<file path="src/rtl/hazard_ctrl_if.sv">
// Pipeline control bundle driven by the hazard unit toward IF/ID and the later stage registers.
interface hazard_ctrl_if;
    logic if_id_stall;
    logic if_id_flush;
    logic pc_write;
    logic id_ex_bubble;
    logic pipe_hold;

    modport master (
        output if_id_stall,
        output if_id_flush,
        output pc_write,
        output id_ex_bubble,
        output pipe_hold
    );

    modport slave (
        input if_id_stall,
        input if_id_flush,
        input pc_write,
        input id_ex_bubble,
        input pipe_hold
    );
endinterface

</file>
<file path="src/rtl/hazard_ctrl.sv">
// Hazard control for a 5-stage pipeline: load-use stall, taken-branch flush,
// whole-pipe freeze during a data-memory miss, saturating perf counters and a
// sticky miss-timeout flag.
module hazard_ctrl #(
    parameter int unsigned CNT_W = 32,
    parameter int unsigned TO_W  = 10
) (
    input  logic             clk_i,
    input  logic             rst_i,
    input  logic             start_i,
    input  logic [4:0]       id_rs1_i,
    input  logic [4:0]       id_rs2_i,
    input  logic             id_use_rs1_i,
    input  logic             id_use_rs2_i,
    input  logic             ex_memread_i,
    input  logic [4:0]       ex_rd_i,
    input  logic             id_branch_i,
    input  logic             id_taken_i,
    input  logic             mem_req_i,
    input  logic             mem_ack_i,
    hazard_ctrl_if.master    ctl,
    output logic [CNT_W-1:0] stall_cnt_o,
    output logic [CNT_W-1:0] flush_cnt_o,
    output logic             err_o
);

    localparam int unsigned REG_W = 5;

    // The wait counter excludes the request cycle and the current cycle, so a
    // miss times out after 2^TO_W-1 held cycles in total.
    localparam logic [TO_W-1:0] TO_LAST = {TO_W{1'b1}} - TO_W'(2);

    typedef enum logic [0:0] {
        RUN       = 1'b0,
        MISS_WAIT = 1'b1
    } state_t;

    state_t          state_q;
    state_t          state_nxt;
    logic [TO_W-1:0] wait_q;
    logic [TO_W-1:0] wait_nxt;
    logic            timeout_c;
    logic            lu_c;
    logic            hold_c;
    logic            stall_c;
    logic            flush_c;
    logic            pc_write_c;
    logic            bubble_c;
    logic            pipe_hold_c;

    // Load-use hazard: the load in EX writes a register the ID instruction reads.
    always_comb begin
        lu_c = ex_memread_i && (ex_rd_i != REG_W'(0)) &&
               ((id_use_rs1_i && (id_rs1_i == ex_rd_i)) ||
                (id_use_rs2_i && (id_rs2_i == ex_rd_i)));
        hold_c = ((state_q == RUN) && mem_req_i && !mem_ack_i) ||
                 ((state_q == MISS_WAIT) && !mem_ack_i);
    end

    // Next-state, wait counter and prioritised pipeline controls.
    always_comb begin
        state_nxt   = state_q;
        wait_nxt    = wait_q;
        timeout_c   = 1'b0;
        stall_c     = 1'b0;
        flush_c     = 1'b0;
        pc_write_c  = 1'b0;
        bubble_c    = 1'b0;
        pipe_hold_c = 1'b0;

        if (!start_i) begin
            state_nxt = RUN;
            wait_nxt  = '0;
        end else begin
            unique case (state_q)
                RUN: begin
                    if (mem_req_i && !mem_ack_i) begin
                        state_nxt = MISS_WAIT;
                        wait_nxt  = '0;
                    end
                end
                MISS_WAIT: begin
                    if (mem_ack_i) begin
                        state_nxt = RUN;
                        wait_nxt  = '0;
                    end else if (wait_q == TO_LAST) begin
                        state_nxt = RUN;
                        wait_nxt  = '0;
                        timeout_c = 1'b1;
                    end else begin
                        wait_nxt = wait_q + TO_W'(1);
                    end
                end
                default: begin
                    state_nxt = RUN;
                    wait_nxt  = '0;
                end
            endcase

            if (hold_c) begin
                pipe_hold_c = 1'b1;
                stall_c     = 1'b1;
            end else if (lu_c) begin
                stall_c  = 1'b1;
                bubble_c = 1'b1;
            end else if (id_branch_i && id_taken_i) begin
                flush_c    = 1'b1;
                pc_write_c = 1'b1;
            end else begin
                pc_write_c = 1'b1;
            end
        end
    end

    assign ctl.if_id_stall  = stall_c;
    assign ctl.if_id_flush  = flush_c;
    assign ctl.pc_write     = pc_write_c;
    assign ctl.id_ex_bubble = bubble_c;
    assign ctl.pipe_hold    = pipe_hold_c;

    // FSM state and miss-wait counter.
    always_ff @(posedge clk_i or negedge rst_i) begin
        if (!rst_i) begin
            state_q <= RUN;
            wait_q  <= '0;
        end else begin
            state_q <= state_nxt;
            wait_q  <= wait_nxt;
        end
    end

    // Sticky timeout flag, cleared only by reset.
    always_ff @(posedge clk_i or negedge rst_i) begin
        if (!rst_i) begin
            err_o <= 1'b0;
        end else if (timeout_c) begin
            err_o <= 1'b1;
        end
    end

    // Saturating stall/flush cycle counters.
    always_ff @(posedge clk_i or negedge rst_i) begin
        if (!rst_i) begin
            stall_cnt_o <= '0;
            flush_cnt_o <= '0;
        end else begin
            if (stall_c && (stall_cnt_o != {CNT_W{1'b1}})) begin
                stall_cnt_o <= stall_cnt_o + CNT_W'(1);
            end
            if (flush_c && (flush_cnt_o != {CNT_W{1'b1}})) begin
                flush_cnt_o <= flush_cnt_o + CNT_W'(1);
            end
        end
    end

endmodule

</file>
<file path="src/flat_wrapper.sv">
// flat-port wrapper written by rule: the top's interface ports become plain ports
module hazard_ctrl_flat 
#(
    parameter int unsigned CNT_W = 32,
    parameter int unsigned TO_W  = 10
)
  (clk_i, rst_i, start_i, id_rs1_i, id_rs2_i, id_use_rs1_i, id_use_rs2_i, ex_memread_i, ex_rd_i, id_branch_i, id_taken_i, mem_req_i, mem_ack_i, stall_cnt_o, flush_cnt_o, err_o, ctl_if_id_stall, ctl_if_id_flush, ctl_pc_write, ctl_id_ex_bubble, ctl_pipe_hold);
  hazard_ctrl_if ctl_i ();
  input  logic clk_i;
  input  logic rst_i;
  input  logic start_i;
  input  logic [4:0] id_rs1_i;
  input  logic [4:0] id_rs2_i;
  input  logic id_use_rs1_i;
  input  logic id_use_rs2_i;
  input  logic ex_memread_i;
  input  logic [4:0] ex_rd_i;
  input  logic id_branch_i;
  input  logic id_taken_i;
  input  logic mem_req_i;
  input  logic mem_ack_i;
  output logic [CNT_W-1:0] stall_cnt_o;
  output logic [CNT_W-1:0] flush_cnt_o;
  output logic err_o;
  output wire logic [$bits(ctl_i.if_id_stall)-1:0] ctl_if_id_stall;
  output wire logic [$bits(ctl_i.if_id_flush)-1:0] ctl_if_id_flush;
  output wire logic [$bits(ctl_i.pc_write)-1:0] ctl_pc_write;
  output wire logic [$bits(ctl_i.id_ex_bubble)-1:0] ctl_id_ex_bubble;
  output wire logic [$bits(ctl_i.pipe_hold)-1:0] ctl_pipe_hold;
  assign ctl_if_id_stall = ctl_i.if_id_stall;
  assign ctl_if_id_flush = ctl_i.if_id_flush;
  assign ctl_pc_write = ctl_i.pc_write;
  assign ctl_id_ex_bubble = ctl_i.id_ex_bubble;
  assign ctl_pipe_hold = ctl_i.pipe_hold;
  hazard_ctrl #(.CNT_W(CNT_W), .TO_W(TO_W)) u_core (.clk_i(clk_i), .rst_i(rst_i), .start_i(start_i), .id_rs1_i(id_rs1_i), .id_rs2_i(id_rs2_i), .id_use_rs1_i(id_use_rs1_i), .id_use_rs2_i(id_use_rs2_i), .ex_memread_i(ex_memread_i), .ex_rd_i(ex_rd_i), .id_branch_i(id_branch_i), .id_taken_i(id_taken_i), .mem_req_i(mem_req_i), .mem_ack_i(mem_ack_i), .ctl(ctl_i), .stall_cnt_o(stall_cnt_o), .flush_cnt_o(flush_cnt_o), .err_o(err_o));
endmodule
</file>
<file path="config.mk">
export PLATFORM = asap7
export DESIGN_NAME = hazard_ctrl_flat
export DESIGN_NICKNAME = d
export VERILOG_FILES = /design/src/rtl/hazard_ctrl_if.sv /design/src/rtl/hazard_ctrl.sv /design/src/flat_wrapper.sv
export SDC_FILE = /design/constraint.sdc
export NUM_CORES = 1
export LEC_CHECK = 0
export BUFFER_PORTS_ARGS = -buffer_cell BUFx2_ASAP7_75t_R
export CAP_MARGIN = 10
export CORE_ASPECT_RATIO = 1.2
export CORE_MARGIN = 1.5
export CORE_UTILIZATION = 25
export CORNER = TC
export DETAILED_ROUTE_END_ITERATION = 8
export PLACE_DENSITY = 0.49
export SYNTH_ARGS = -nofsm -noshare
export SYNTH_HDL_FRONTEND = slang
export SYNTH_SLANG_ARGS = --single-unit
</file>
<file path="constraint.sdc">
# times in ps, capacitances in fF
create_clock -name clk_i -period 490 [get_ports clk_i]
set_input_delay 49 -clock clk_i [delete_from_list [all_inputs] [get_ports clk_i]]
set_output_delay 49 -clock clk_i [all_outputs]
set_load 5 [all_outputs]
</file>
<file path="asap7_excerpts/config.mk">
# From asap7/config.mk (excerpt)
# The design's config.mk overrides what is set with ?=.
export DONT_USE_CELLS          = *x1p*_ASAP7* *xp*_ASAP7*
export DONT_USE_CELLS          += SDF* ICG*
export IO_PLACER_H             ?= M4
export IO_PLACER_V             ?= M5
export PLACE_DENSITY ?= 0.60
export MIN_ROUTING_LAYER       ?= M2
export MIN_CLK_ROUTING_LAYER   ?= M4
export MAX_ROUTING_LAYER       ?= M7
</file>
<file path="asap7_excerpts/tech.lef">
# From asap7/lef/asap7_tech_1x_201209.lef (excerpt)
LAYER M1
  TYPE ROUTING ;
  DIRECTION VERTICAL ;
  PITCH 0.036 ;
  WIDTH 0.018 ;
END M1
LAYER M2
  TYPE ROUTING ;
  DIRECTION HORIZONTAL ;
  WIDTH 0.018 ;
  PITCH 0.045 0.036 ;
END M2
LAYER M3
  TYPE ROUTING ;
  DIRECTION VERTICAL ;
  PITCH 0.036 ;
  WIDTH 0.018 ;
END M3
LAYER M4
  TYPE ROUTING ;
  DIRECTION HORIZONTAL ;
  PITCH 0.048 ;
  WIDTH 0.024 ;
END M4
LAYER M5
  TYPE ROUTING ;
  DIRECTION VERTICAL ;
  PITCH 0.048 ;
  WIDTH 0.024 ;
END M5
LAYER M6
  TYPE ROUTING ;
  DIRECTION HORIZONTAL ;
  PITCH 0.064 ;
  WIDTH 0.032 ;
END M6
LAYER M7
  TYPE ROUTING ;
  DIRECTION VERTICAL ;
  PITCH 0.064 ;
  WIDTH 0.032 ;
  TYPE ROUTING ;
  DIRECTION VERTICAL ;
END M7
# From asap7/lef/asap7sc7p5t_28_R_1x_220121a.lef (excerpt)
SITE asap7sc7p5t
  CLASS CORE ;
  SIZE 0.054 BY 0.270 ;
END asap7sc7p5t
</file>
<file path="asap7_excerpts/setRC.tcl">
# From asap7/setRC.tcl (excerpt)
# kohm/um and fF/um, for estimates until the routed wires are extracted.
set_layer_rc -layer M2 -resistance 4.62311E-02 -capacitance 1.84542E-01
set_layer_rc -layer M3 -resistance 3.63251E-02 -capacitance 1.53955E-01
set_layer_rc -layer M4 -resistance 2.03083E-02 -capacitance 1.89434E-01
set_layer_rc -layer M5 -resistance 1.93005E-02 -capacitance 1.71593E-01
set_layer_rc -layer M6 -resistance 1.18619E-02 -capacitance 1.76146E-01
set_layer_rc -layer M7 -resistance 1.25311E-02 -capacitance 1.47030E-01
set_wire_rc -signal -resistance 3.23151E-02 -capacitance 1.73323E-01
set_wire_rc -clock -resistance 5.13971E-02 -capacitance 1.44549E-01
</file>
<file path="asap7_excerpts/cells.lib">
/* Parts of the Liberty data used for synthesis and timing (excerpt, values as in the source). It
   holds, for a selection of cell families, the type with the most total area after synthesis of run
   1. It also covers part of the worst setup path after synthesis of run 1. Delay tables are given
   for some arcs of that path. All files have the units and conditions of the first. Other cells,
   attributes and tables are omitted. */
/* asap7/lib/NLDM/asap7sc7p5t_OA_RVT_TT_nldm_211120.lib.gz */
library (asap7sc7p5t_OA_RVT_TT_nldm_211120) {
  delay_model : table_lookup;
  capacitive_load_unit (1,ff);
  leakage_power_unit : "1pW";
  time_unit : "1ps";
  voltage_unit : "1V";
  nom_temperature : 25;
  nom_voltage : 0.7;
  operating_conditions (PVT_0P7V_25C) {
    process : 1;
    temperature : 25;
    voltage : 0.7;
  }
  lu_table_template (delay_template_7x7_x1) {
    variable_1 : input_net_transition;
    variable_2 : total_output_net_capacitance;
  }
  cell (OAI21x1_ASAP7_75t_R) {
    area : 0.11664;
    pin (Y) {
      direction : output;
      function : "(!A1 * !A2) + (!B)";
      timing () {
        related_pin : "A2";
        timing_sense : negative_unate;
        timing_type : combinational;
        cell_rise (delay_template_7x7_x1) {
          index_1 ("5, 10, 20, 40, 80, 160, 320");
          index_2 ("0.72, 1.44, 2.88, 5.76, 11.52, 23.04, 46.08");
          values ( \
            "10.3322, 13.1683, 18.7966, 29.9517, 52.2451, 96.7766, 185.788", \
            "11.6909, 14.5349, 20.1832, 31.3675, 53.6559, 98.1501, 187.188", \
            "14.1583, 17.2087, 22.8561, 34.0502, 56.3046, 100.952, 189.98", \
            "17.7709, 21.4119, 27.9083, 39.3948, 61.8334, 106.403, 195.057", \
            "22.9054, 27.3503, 35.5232, 49.1045, 72.5953, 117.166, 206.036", \
            "29.9966, 36.0839, 46.4939, 63.1631, 91.4179, 138.746, 228.205", \
            "40.5997, 48.6266, 61.9226, 83.4973, 119.041, 175.968, 270.975" \
          );
        }
      }
    }
    pin (A1) {
      direction : input;
      capacitance : 1.1124;
    }
    pin (A2) {
      direction : input;
      capacitance : 0.952497;
    }
    pin (B) {
      direction : input;
      capacitance : 1.25069;
    }
  }
}
/* asap7/lib/NLDM/asap7sc7p5t_SEQ_RVT_TT_nldm_220123.lib */
library (asap7sc7p5t_SEQ_RVT_TT_nldm_220123) {
  lu_table_template (delay_template_7x7) {
    variable_1 : input_net_transition;
    variable_2 : total_output_net_capacitance;
  }
  cell (DFFASRHQNx1_ASAP7_75t_R) {
    area : 0.37908;
    leakage_power () {
      value : 288.555;
    }
    pin (QN) {
      direction : output;
      function : "IQN";
      timing () {
        related_pin : "CLK";
        timing_sense : non_unate;
        timing_type : rising_edge;
        cell_fall (delay_template_7x7) {
          index_1 ("5, 10, 20, 40, 80, 160, 320");
          index_2 ("0.72, 1.44, 2.88, 5.76, 11.52, 23.04, 46.08");
          values ( \
            "52.3163, 58.133, 67.2161, 80.6453, 102.26, 141.037, 216.121", \
            "54.0278, 59.8579, 68.9454, 82.3745, 103.994, 142.767, 217.848", \
            "57.3852, 63.2169, 72.3062, 85.7377, 107.359, 146.133, 221.215", \
            "63.0432, 68.8819, 77.9739, 91.4094, 113.046, 151.79, 226.828", \
            "71.2421, 77.1001, 86.1947, 99.6339, 121.274, 160.028, 235.072", \
            "82.509, 88.3227, 97.4044, 110.844, 132.466, 171.227, 246.26", \
            "97.6352, 103.419, 112.47, 125.896, 147.549, 186.348, 261.403" \
          );
        }
      }
    }
    pin (CLK) {
      direction : input;
      capacitance : 0.462899;
    }
    pin (D) {
      direction : input;
      capacitance : 0.561679;
    }
    pin (RESETN) {
      direction : input;
      capacitance : 0.73979;
    }
    pin (SETN) {
      direction : input;
      capacitance : 1.07945;
    }
    ff (IQN,IQNN) {
      clear : "!SETN";
      clocked_on : "CLK";
      next_state : "!D";
      preset : "!RESETN";
    }
  }
}
/* asap7/lib/NLDM/asap7sc7p5t_SIMPLE_RVT_TT_nldm_211120.lib.gz */
library (asap7sc7p5t_SIMPLE_RVT_TT_nldm_211120) {
  lu_table_template (delay_template_7x7_x1) {
    variable_1 : input_net_transition;
    variable_2 : total_output_net_capacitance;
  }
  cell (OR4x1_ASAP7_75t_R) {
    area : 0.10206;
    leakage_power () {
      value : 88.8269;
    }
    pin (Y) {
      direction : output;
      function : "(A) + (B) + (C) + (D)";
      timing () {
        related_pin : "D";
        timing_sense : positive_unate;
        timing_type : combinational;
        cell_fall (delay_template_7x7_x1) {
          index_1 ("5, 10, 20, 40, 80, 160, 320");
          index_2 ("0.72, 1.44, 2.88, 5.76, 11.52, 23.04, 46.08");
          values ( \
            "36.674, 40.7448, 47.3437, 58.3922, 78.1093, 115.792, 190.54", \
            "37.6846, 41.7428, 48.3407, 59.393, 79.099, 116.809, 191.546", \
            "39.549, 43.6281, 50.2253, 61.2706, 80.98, 118.685, 193.412", \
            "42.9612, 47.0284, 53.5922, 64.6341, 84.3385, 122.039, 196.768", \
            "47.8582, 52.0525, 58.8766, 70.0989, 89.9795, 127.712, 202.461", \
            "54.7942, 59.236, 66.3184, 77.8726, 98.0583, 136.125, 210.858", \
            "65.7483, 70.5089, 78.165, 90.1969, 110.737, 148.931, 224.166" \
          );
        }
      }
    }
    pin (A) {
      direction : input;
      capacitance : 0.596175;
    }
    pin (B) {
      direction : input;
      capacitance : 0.551855;
    }
    pin (C) {
      direction : input;
      capacitance : 0.547777;
    }
    pin (D) {
      direction : input;
      capacitance : 0.567232;
    }
  }
  cell (XNOR2x2_ASAP7_75t_R) {
    area : 0.16038;
    leakage_power () {
      value : 236.537;
    }
    pin (Y) {
      direction : output;
      function : "(A * B) + (!A * !B)";
    }
    pin (A) {
      direction : input;
      capacitance : 0.972655;
    }
    pin (B) {
      direction : input;
      capacitance : 0.940348;
    }
  }
}
</file>
---- Yosys cells after proc, flatten, opt, wreduce, memory -nomap -nowiden ----
Cells that the tools add are included.
storage, ports and cells
  latch bits .............................. 0
  memories ................................ 0
  register bits ........................... 76
  bits in writable memories ............... 0
  output and inout bits ................... 70
  bits in read-only memories .............. 0
operators by class
  order comparisons ....................... 0
  div/mod/pow operators ................... 0
  bitwise gates (word level) .............. 1
  muxes and demuxes ....................... 28
  equal/unequal tests ..................... 6
  add/subtract/negate cells ............... 3
  reductions and logical operators ........ 15
  shift operators ......................... 0
  multipliers ............................. 0
operator list
  operator                                       number
  adder 32 x 1 -> 32 bit, second input constant  2
  inequality test 32 bit, second input constant  2
  two-way mux 10 bit                             4
  two-way mux 1 bit                              22
  one-hot mux 10 bit (2 select lines)            1
  logical AND 1 bit                              11
  adder 10 x 1 -> 10 bit, second input constant  1
  == test 10 bit, second input constant          1
  == test 5 bit                                  2
  nonzero test 5 bit                             1
  inequality test 3 bit, second input constant   1
  logical OR 1 bit                               2
  one-hot mux 1 bit (2 select lines)             1
  zero test 1 bit                                1
  NOT 1 bit                                      1

---- Logic depth before layout (Yosys ltp) ----
Gate-level depths: netlist of run 1.
  word-level depth ........................ 8
  depth in mapped cells ................... 8
  gate-level depth less buffers ........... 7

---- Worst setup path after synthesis of run 1 ----
No wires, ideal clock.
  path type ............................... reg2reg
  start point ............................. register u_core.flush_cnt_o[12]
  end point ............................... register u_core.flush_cnt_o[31]
  buffers on the path ..................... 0
  required time ........................... 462.2 ps
  stages on the path, launching flop included .. 7
  slack ................................... 136.7 ps
  arrival time ............................ 325.5 ps
  period minus slack after synthesis ...... 353.3 ps
  cells stage by stage .................... DFFASRHQNx1 -> OR4x1 -> OR4x1 -> OR4x2 -> OR3x1 -> OR4x1 -> OAI21x1
on the way
  word-level cells in the longest chain between the ends .. 2
  elaborated cells between the ends (all ways) .. 3
RTL lines
  item                                                            line                source
  from (decl)                                                     hazard_ctrl.sv:23   output logic [CNT_W-1:0] flush_cnt_o,
  from (signal assigned)                                          hazard_ctrl.sv:151  flush_cnt_o <= flush_cnt_o + CNT_W'(1);
  branches (longest 2 deep; another with adder 32 x 1 -> 32 bit)  n/a
Parallel ways; which one is timed is not known.
A chain may end at the register's enable or synchronous reset.

---- Worst setup path in the final report of run 1 ----
  start point ............................. register u_core.flush_cnt_o[0]
  end point ............................... register u_core.flush_cnt_o[6]
Same word-level chain as after synthesis.

---- Use of the excerpt's cells after synthesis of run 1 ----
instances and area
  library cell                   number  total area (sq um)
  DFFASRHQNx1                    76      28.810
  XNOR2x2                        59      9.462
  OR4x1                          40      4.082
  OAI21x1                        8       0.933
  types not in the excerpt (26)  218     17.729
  total                          401     61.017

---- Cell delays on the worst setup path before layout of run 1 ----
No wires, ideal clock.
start of the path
  path type ............................... reg2reg
  clock arrival at the launching flip-flop .. 0.0 ps
arc by arc
  library cell  pins       edge in and out  input transition (ps)  load (fF)  arc delay (ps)
  DFFASRHQNx1   CLK -> QN  rise -> fall     0.0                    2.99       66.0
  OR4x1         A -> Y     fall -> fall     38.8                   3.90       54.8
  OR4x1         D -> Y     fall -> fall     35.4                   1.67       47.3
  OR4x2         D -> Y     fall -> fall     20.8                   4.32       56.9
  OR3x1         B -> Y     fall -> fall     27.6                   1.80       37.8
  OR4x1         D -> Y     fall -> fall     19.4                   2.47       48.2
  OAI21x1       A2 -> Y    fall -> rise     26.2                   0.56       14.6
end of the path
  arrival time ............................ 325.5 ps
  required time ........................... 462.2 ps
  slack ................................... 136.7 ps

==> flow_summary.yaml, run 1 <==
logic_synthesis:
  synth_simple_gate_area_share_pct: 23.73
  syn-cell-area_um2: 61.02
  syn_avg_cell_area_um2: 0.1522
  synthArstFlopShare_pct: 100.0
  synth-xor-area-share_pct: 17.44
  yosys-top-cells-area: "DFFASRHQNx1, XNOR2x2, OR4x1, OR3x1, INVx1"
  synth_most_common_cell: "DFFASRHQNx1"
  seq_area_frac_synth_pct: 47.22
  synth_top_area_share_pct: 47.22
  syn_inst: 401
  ys_ff_latch: 76
  synthTopCellsByCount: "DFFASRHQNx1, INVx1, XNOR2x2"
  ys_types: 30
  synth_comb_area_leader: "simple AND/OR/NAND/NOR gates"
  ys.warnings.count: 1
  synth_fa_ha_area_share_pct: 0
  yosysTopAreaCell: "DFFASRHQNx1"
  ys_dominant_reg_cell: "DFFASRHQNx1"
  synth_compound_area_share_pct: 4.492
clock_network:
  cts_buffers: 9
  clkLatencyLatePin_ps: 65
  cts_root_buffer: "BUFx4"
  postCtsSetupBuffers: 0
  ctsResizeCount: 0
  cts_tree: "built"
  clk_pin_slew_ps: 24
  hold_buffers: 0
  htreeDepth: 3
  clock-sinks: 76
  cts.path.max_buffers: 2
power_and_ir_drop:
  power_density_mw_per_mm2: 5637
  p_total_w: 0.0004319
  p_leak_nw: 56.86
  irDropWorstVdd_mv: 1.416
routing:
  drc_errors: 0
  vias: 4170
  viasPerCell: 5.923
  first_pass_iters: 2
  drt_first_iter_violations: 80
  wl_per_cell_um: 1.854
  routed_wl_mm: 1.305
  drtAntennaViolNets: 0
timing:
  period_needed_ps: 393.5
  finalHoldViolCount: 0
  clock.fmax_ghz: 2.541
  drv_slew: 0
  finalCritPeriodShare_pct: 80.30
  worst_pin_slew_ps: 155.0
  relSlewSlack_pct: 51.57
  setup_tns_ps: 0
  rsz0062_at_grt: "false"
  fin_skew_ps: 4.411
  finalSetupViolCount: 0
setup_path:
  cp.arrival_ps: 441
  r2r_end: "u_core.flush_cnt_o[6]$_DFFE_PN0P_"
  slowest_stage: "DFFASRHQNx1"
  worstSetupPathType: "reg2reg"
  rr_startpoint: "u_core.flush_cnt_o[0]$_DFFE_PN0P_"
  ff2ff_path_depth: 7
  reg2reg_slack_ps: 97
  startpoint_type: "flop"
  required_ps: 538
  cp-end-kind: "flop"
  max_stage_delay_ps: 86
  cp_max_fo: 23
  crit_chain: "OR4x1, OR3x1, OR4x2, NOR2x1, BUFx6f, OR5x1, XNOR2x2"
floorplan:
  start_util_pct: 25.67
  die_area_um2: 347.2
  die_h_um: 20.11
  rows: 62
  die_w_um: 17.26
  coreArea_um2: 237.7
  io_pins: 95
placement:
  hpwl_mm: 1.021
  place.gp.congestion: 0.5248
  io_buffers: 94
  dpl_cell_area_um2: 74.30
final_layout:
  stdcell_area_um2: 76.62
  nets: 600
  antenna_cells: 0
  drive_gt1_share_pct: 35.69
  area_growth_pct: 25.57
  fillers: 1138
global_route:
  globalRoute.totalOverflow: 0
  grt_max_degree: 44
  grt_pass1_wl_mm: 2.061
  grt_use_total_pct: 4.638
  grt_pass1_vias: 3996
hold_path:
  hold_path.class: "in2async"
job:
  cap_violations: 0
run_status:
  status: "finished, final reports clean"
[worst max-delay path: cells and delay by family (launching register included)]
kind	cells	cell delay, ps
xor gates and xnor gates	1	24
DFF	1	86
and+or+nand+nor	5	224
buffers and inverters	1	35
[sequential cells by signal, summed over array words and instances (netlist names)]
name	flops
u_core.stall_cnt_o	32
u_core.state_q	1
u_core.flush_cnt_o	32
u_core.wait_q	10
u_core.err_o	1
[layout make-up]
| cell class | count | area, µm² | area share [%] |
|---|---|---|---|
| Multi-Input combinational cell | 240 | 27.86 | 36.37 |
| Inverter | 71 | 3.106 | 4.053 |
| Sequential cell | 76 | 28.81 | 37.60 |
| Tie cell | 76 | 3.324 | 4.339 |
| Clock buffer | 16 | 2.318 | 3.026 |
| Timing Repair Buffer | 101 | 7.582 | 9.895 |
| Tap cell | 124 | 3.616 | 4.719 |
[where the power goes]
group	total, W	switching [W]	internal [W]	leakage (nW)
Clock	0.000155	0.0000644	0.0000907	3.15
Combinational	0.000113	0.0000685	0.0000450	41.8
Sequential	0.000163	0.0000183	0.000145	11.9
Total	0.000432	0.000151	0.000281	56.9
[metrics by stage]
stage                     std cells  util [%]  hold WS, ps  setup WS (ps)
after floorplan                 476         -        27.84          136.7
after global placement          688     31.25        57.51          108.3
after detailed placement        688     31.25        55.42          104.3
after CTS                       704     32.23        6.503          99.14
after global routing            704     32.23        6.386          84.68
final                           704     32.23        8.417          96.51
[layout by cell type, fill, tap and decap left out, types with 6 or more instances in the layout]
cell type and instances:
BUFx10 6, TIEHIx1 76, OR4x1 40, OAI21x1 8, DFFASRHQNx1 76, AND2x2 12
BUFx2 94, AND3x1 8, OR5x1 10, XNOR2x2 59, NOR2x1 9, NAND2x1 10
OA21x2 8, BUFx4 9, OR3x1 46, INVx1 71
[cell families (layout without fill, tap and decap cells)]
| kind of cell | Yosys count | in the layout |
|---|---|---|
| AOI/OAI and AO/OA | 24 | 24 |
| and+or+nand+nor | 150 | 150 |
| buffers and inverters | 84 | 188 |
| DFF | 76 | 76 |
| xor gates and xnor gates | 66 | 66 |
| other | 1 | 76 |
[metal layers]
layer | global-route usage (%) | wire length (µm) | up-vias
M7 | 0 | 0 | -
M4 | 1.785 | 88 | 64
M5 | 2.103 | 55 | 0
M3 | 9.126 | 643 | 188
M6 | 0 | 0 | 0
M2 | 9.732 | 518 | 2322
M1 | - | - | 1596
[worst max path at each step]
stage	end	slack, ps	depth (start not counted)	start
after floorplan	u_core.flush_cnt_o[31]$_DFFE_PN0P_	137	6	u_core.flush_cnt_o[12]$_DFFE_PN0P_
after global placement	u_core.flush_cnt_o[3]$_DFFE_PN0P_	108	7	u_core.flush_cnt_o[0]$_DFFE_PN0P_
after global routing	u_core.flush_cnt_o[6]$_DFFE_PN0P_	85	7	u_core.flush_cnt_o[0]$_DFFE_PN0P_
after CTS	u_core.flush_cnt_o[6]$_DFFE_PN0P_	99	7	u_core.flush_cnt_o[0]$_DFFE_PN0P_
final	u_core.flush_cnt_o[6]$_DFFE_PN0P_	97	7	u_core.flush_cnt_o[0]$_DFFE_PN0P_
after detailed placement	u_core.flush_cnt_o[6]$_DFFE_PN0P_	104	7	u_core.flush_cnt_o[0]$_DFFE_PN0P_
Power figures use the tool's default switching activity.
==> run 2, diff against run 1 <==
- clock period: 490 -> 390 ps (I/O delays scaled with it)
==> run 2 against run 1 <==
  * Routed wire length grew 2.6%
  * First-iteration DRC count shrank 41%
  * Sequential cell count is the same
  * Global-route usage shrank 0.12 points
  * Core utilization grew 0.29 points
  * Register-to-register slack lost 78 ps
  * Count of clock-buffer cells in the layout shrank 3
  * Via count grew 3.7%
  * Critical path depth is the same
==> flow_summary.yaml, run 2 (synthesis gave the netlist of run 1 again) <==
global_route:
  grt_pass1_wl_mm: 2.036
  grt_max_degree: 47
  grt_pass1_vias: 4077
  grt_use_total_pct: 4.517
  globalRoute.totalOverflow: 0
timing:
  fin_skew_ps: 5.410
  fin_ws_ps: 18.09
  finalCritPeriodShare_pct: 95.36
  period_needed_ps: 371.9
  clock.fmax_ghz: 2.689
  setup_tns_ps: 0
  rsz0062_at_grt: "false"
  finalSetupViolCount: 0
  worst_pin_slew_ps: 152.3
  finalHoldViolCount: 0
  relSlewSlack_pct: 52.40
  drv_slew: 0
clock_network:
  cts_buffers: 9
  clock-sinks: 76
  clkLatencyLatePin_ps: 65
  cts.path.max_buffers: 2
  cts_tree: "built"
  htreeDepth: 3
  clk_pin_slew_ps: 26
  cts_root_buffer: "BUFx4"
  ctsResizeCount: 0
power_and_ir_drop:
  irDropWorstVdd_mv: 1.741
  p_leak_nw: 57.92
  power_density_mw_per_mm2: 6626
floorplan:
  start_util_pct: 25.67
  die_w_um: 17.26
  coreArea_um2: 237.7
  rows: 62
  die_area_um2: 347.2
  io_pins: 95
  die_h_um: 20.11
final_layout:
  drive_gt1_share_pct: 36.78
  antenna_cells: 0
  nets: 611
  most-common-layout-cells: "BUFx2, DFFASRHQNx1, TIEHIx1"
  area_growth_pct: 26.72
  fillers: 1148
  stdcell_area_um2: 77.32
  mostFrequentLayoutCell: "BUFx2"
  reg_top3: "u_core.flush_cnt_o (32), u_core.stall_cnt_o (32), u_core.wait_q (10)"
routing:
  viasPerCell: 6.057
  routed_wl_mm: 1.339
  drc_errors: 0
  vias: 4325
  first_pass_iters: 3
  drt_first_iter_violations: 47
  drtAntennaViolNets: 0
  wl_per_cell_um: 1.875
setup_path:
  cp_max_fo: 12
  worstSetupPathType: "reg2reg"
  required_ps: 439
  cp.arrival_ps: 421
  cp-end-kind: "flop"
  startpoint_type: "flop"
placement:
  hpwl_mm: 1.012
  pre_cts_ws_ps: 22.78
  place.gp.congestion: 0.5235
  dpl_cell_area_um2: 75.17
  io_buffers: 94
hold_path:
  hold_path.class: "in2async"
job:
  cap_violations: 0
run_status:
  status: "finished, final reports clean"
## run 2: cell types whose count changed in the layout (fill, tap and decap cells not counted), sizes merged
| cell | before | now |
|---|---|---|
| BUF | 117 | 124 |
| AO211 | 1 | 2 |
| INV | 71 | 73 |
## run 2: metrics by stage
| step | hold WS (ps) | cells | power, W | util (%) |
|---|---|---|---|---|
| global route | 11.62 | 714 | 0.0005328 | 32.52 |
| global placement | 57.30 | 696 | 0.0003602 | 31.62 |
| floorplan | 17.84 | 476 | 0.0003088 | - |
| finish | 7.888 | 714 | 0.0005123 | 32.52 |
| CTS | 9.914 | 713 | 0.0005188 | 32.42 |
| detailed placement | 55.72 | 696 | 0.0003610 | 31.62 |
## run 2: critical path: stages, from the launching register on
cell and delay (ps):
DFFASRHQNx1 73, OR4x1 52, OR5x1 65, OR4x1 48, NAND3x1 26, BUFx3 35, OR3x1 28, XNOR2x2 25
## run 2: area by class of cell
class | count | area (µm²) | share of cell area [%]
Sequential cell | 76 | 28.81 | 37.26
Multi-Input combinational cell | 241 | 28.10 | 36.34
Timing Repair Buffer | 111 | 8.602 | 11.13
Tap cell | 124 | 3.616 | 4.677
Tie cell | 76 | 3.324 | 4.299
Inverter | 71 | 3.106 | 4.017
Clock buffer | 13 | 1.575 | 2.037
Clock inverter | 2 | 0.1895 | 0.2451
## run 2: power breakdown
group	switching, W	leakage (nW)	internal (W)	total, W
sequential	0.0000183	11.9	0.000182	0.000200
clock	0.0000807	2.23	0.0000767	0.000157
combinational	0.0000916	43.8	0.0000628	0.000154
total	0.000191	57.9	0.000322	0.000512
## run 2: path summary, 6_finish.rpt
check / from / to / slack, ps / depth (start not counted)
worst max-delay path: u_core.stall_cnt_o[0]$_DFFE_PN0P_ / u_core.stall_cnt_o[20]$_DFFE_PN0P_ / 18 / 7
worst min-delay path: rst_i / u_core.stall_cnt_o[19]$_DFFE_PN0P_ / 8 / 2
max in group asynchronous: rst_i / u_core.flush_cnt_o[27]$_DFFE_PN0P_ / 260 / 3
worst min register to register: u_core.err_o$_DFFE_PN0P_ / u_core.err_o$_DFFE_PN0P_ / 56 / 1
min in group clk_i: start_i / u_core.state_q$_DFF_PN0_ / 17 / 3
worst max register to register: u_core.stall_cnt_o[0]$_DFFE_PN0P_ / u_core.stall_cnt_o[20]$_DFFE_PN0P_ / 18 / 7
## run 2: repair_timing
action	CTS	global route
setup buffers	0	0
hold buffers	2	0
endpoints found under the hold margin	28	0
endpoints found under the setup margin	0	1
## run 2: metal layers
| layer | wire length [µm] | track usage, % |
|---|---|---|
| M2 | 533 | 9.386 |
| M3 | 650 | 9.118 |
| M6 | 0 | 0 |
| M7 | 0 | 0 |
| M4 | 105 | 1.840 |
| M5 | 49 | 1.737 |
==> run 3, diff against run 2 <==
- PLACE_DENSITY: 0.49 -> 0.51
- clock period: 390 -> 320 ps (I/O delays scaled with it)
==> run 3 against run 2 <==
  * The flow now finishes with violations (setup timing)
  * Global-route usage increased by 0.38 points
  * Sequential power is 18% higher
  * Register-to-register slack worse by 42 ps
  * Total power up 27%
  * Count of clock-buffer cells in the layout is 1 lower
  * Design area rose by 7.1%
  * Routed wire length up 1.9%
  * Critical endpoint is now u_core.stall_cnt_o[17]$_DFFE_PN0P_
  * Highest routed layer unchanged
==> flow_summary.yaml, run 3 (synthesis gave the netlist of run 1 again) <==
clock_network:
  clock-sinks: 76
  cts_tree: "built"
  clk_pin_slew_ps: 24
  cts_root_buffer: "BUFx4"
  clkLatencyLatePin_ps: 66
  cts.path.max_buffers: 2
  cts_buffers: 9
  htreeDepth: 3
timing:
  period_needed_ps: 344.3
  rsz0062_at_grt: "true"
  relSlewSlack_pct: 71.95
  clock.fmax_ghz: 2.904
  worst_pin_slew_ps: 89.74
  finalHoldViolCount: 0
  finalCritPeriodShare_pct: 107.6
  drv_slew: 0
  setup_tns_ps: -762.4
  fin_ws_ps: -24.31
  fin_skew_ps: 4.759
  finalSetupViolCount: 59
global_route:
  grt_max_degree: 58
  globalRoute.totalOverflow: 0
  grt_use_total_pct: 4.898
  grt_pass1_wl_mm: 2.206
  grt_pass1_vias: 4428
placement:
  place.gp.congestion: 0.5211
  io_buffers: 94
  dp.cells: 735
  hpwl_mm: 1.053
  pre_cts_ws_ps: -31.13
routing:
  drc_errors: 0
  viasPerCell: 5.816
  first_pass_iters: 2
  drtAntennaViolNets: 0
  vias: 4484
  drt_first_iter_violations: 90
  wl_per_cell_um: 1.770
  routed_wl_mm: 1.365
floorplan:
  coreArea_um2: 237.7
  die_h_um: 20.11
  io_pins: 95
  rows: 62
  start_util_pct: 25.67
  die_w_um: 17.26
  die_area_um2: 347.2
run_status:
  status: "finished, violations left"
  violations: "setup timing"
job:
  cap_violations: 0
setup_path:
  required_ps: 368
  cp.arrival_ps: 392
  startpoint_type: "flop"
  cp-end-kind: "flop"
  worstSetupPathType: "reg2reg"
  cp_max_fo: 12
power_and_ir_drop:
  irDropWorstVdd_mv: 2.149
  power_density_mw_per_mm2: 7851
  p_leak_nw: 69.82
final_layout:
  area_growth_pct: 35.75
  mostFrequentLayoutCell: "BUFx2"
  regArea_um2: 28.81
  drive_gt1_share_pct: 43.28
  nets: 668
  fillers: 1137
  antenna_cells: 0
  most-common-layout-cells: "BUFx2, DFFASRHQNx1, TIEHIx1"
  stdcell_count: 771
  multi_input_area_um2: 28.20
  reg_top3: "u_core.flush_cnt_o (32), u_core.stall_cnt_o (32), u_core.wait_q (10)"
hold_path:
  hold_path.class: "in2reg"
run 3: cell types whose count changed in the layout (fill, tap and decap cells not counted), moves of 3 or more:
cell	change
BUFx6f	+7
BUFx3	+50
NOR2x1	-3
NOR2x2	+3
run 3: cell type report:
cell class,count,share of cell area [%]
clock buffer,12,1.778
clock inverter,3,0.2816
tap,124,4.365
tie,76,4.013
sequential,76,34.78
timing repair buffer,169,16.99
multi-input combinational,240,34.04
inverter,71,3.749
run 3: critical path: stages, from the launching register on:
cell and delay [ps]:
DFFASRHQNx1 65, OR4x1 46, OR5x1 58, OR4x1 53, NAND3x2 27, BUFx6f 28
OR3x1 23, XNOR2x2 25
run 3: per-stage QoR:
| step | utilization (%) | cell area [µm²] | total power (W) | hold slack, ps |
|---|---|---|---|---|
| after floorplan | - | 64.56 | 0.0003770 | 10.84 |
| after global placement | 33.18 | 78.89 | 0.0004637 | 48.96 |
| after detailed placement | 33.18 | 78.89 | 0.0004647 | 50.13 |
| after CTS | 34.68 | 82.45 | 0.0006577 | 6.137 |
| after global routing | 34.84 | 82.83 | 0.0006768 | 5.154 |
| final | 34.84 | 82.83 | 0.0006503 | 9.643 |
run 3: path summary, 6_finish.rpt:
check | start | endpoint | slack (ps) | depth (start not counted)
hold / removal | start_i | u_core.state_q$_DFF_PN0_ | 10 | 3
setup / recovery | u_core.stall_cnt_o[9]$_DFFE_PN0P_ | u_core.stall_cnt_o[17]$_DFFE_PN0P_ | -24 | 7
max in group asynchronous | rst_i | u_core.stall_cnt_o[14]$_DFFE_PN0P_ | 265 | 4
hold reg to reg | u_core.err_o$_DFFE_PN0P_ | u_core.err_o$_DFFE_PN0P_ | 56 | 1
min in group asynchronous | rst_i | u_core.stall_cnt_o[31]$_DFFE_PN0P_ | 15 | 4
setup reg to reg | u_core.stall_cnt_o[9]$_DFFE_PN0P_ | u_core.stall_cnt_o[17]$_DFFE_PN0P_ | -24 | 7
run 3: routing by layer:
layer | wire length, µm | global-route usage, % | share of wire, %
M2 | 535 | 10.54 | 39
M3 | 673 | 9.695 | 49
M4 | 106 | 1.907 | 7.8
M5 | 50 | 1.828 | 3.7
M6 | 0 | 0 | 0
M7 | 0 | 0 | 0
run 3: repair_timing:
item	4_1_cts	5_1_grt
endpoints found under the setup margin	64	63
setup buffers	9	4
hold buffers	4	0
gates resized for setup	12	2
gates cloned	4	0
endpoints found under the hold margin	20	0
pin swaps	49	15
run 3: power breakdown:
group          total, W  internal [W]  switching [W]
sequential     0.000237      0.000222      0.0000148
combinational  0.000225      0.000100       0.000125
clock          0.000189     0.0000884       0.000100
total          0.000650      0.000410       0.000240
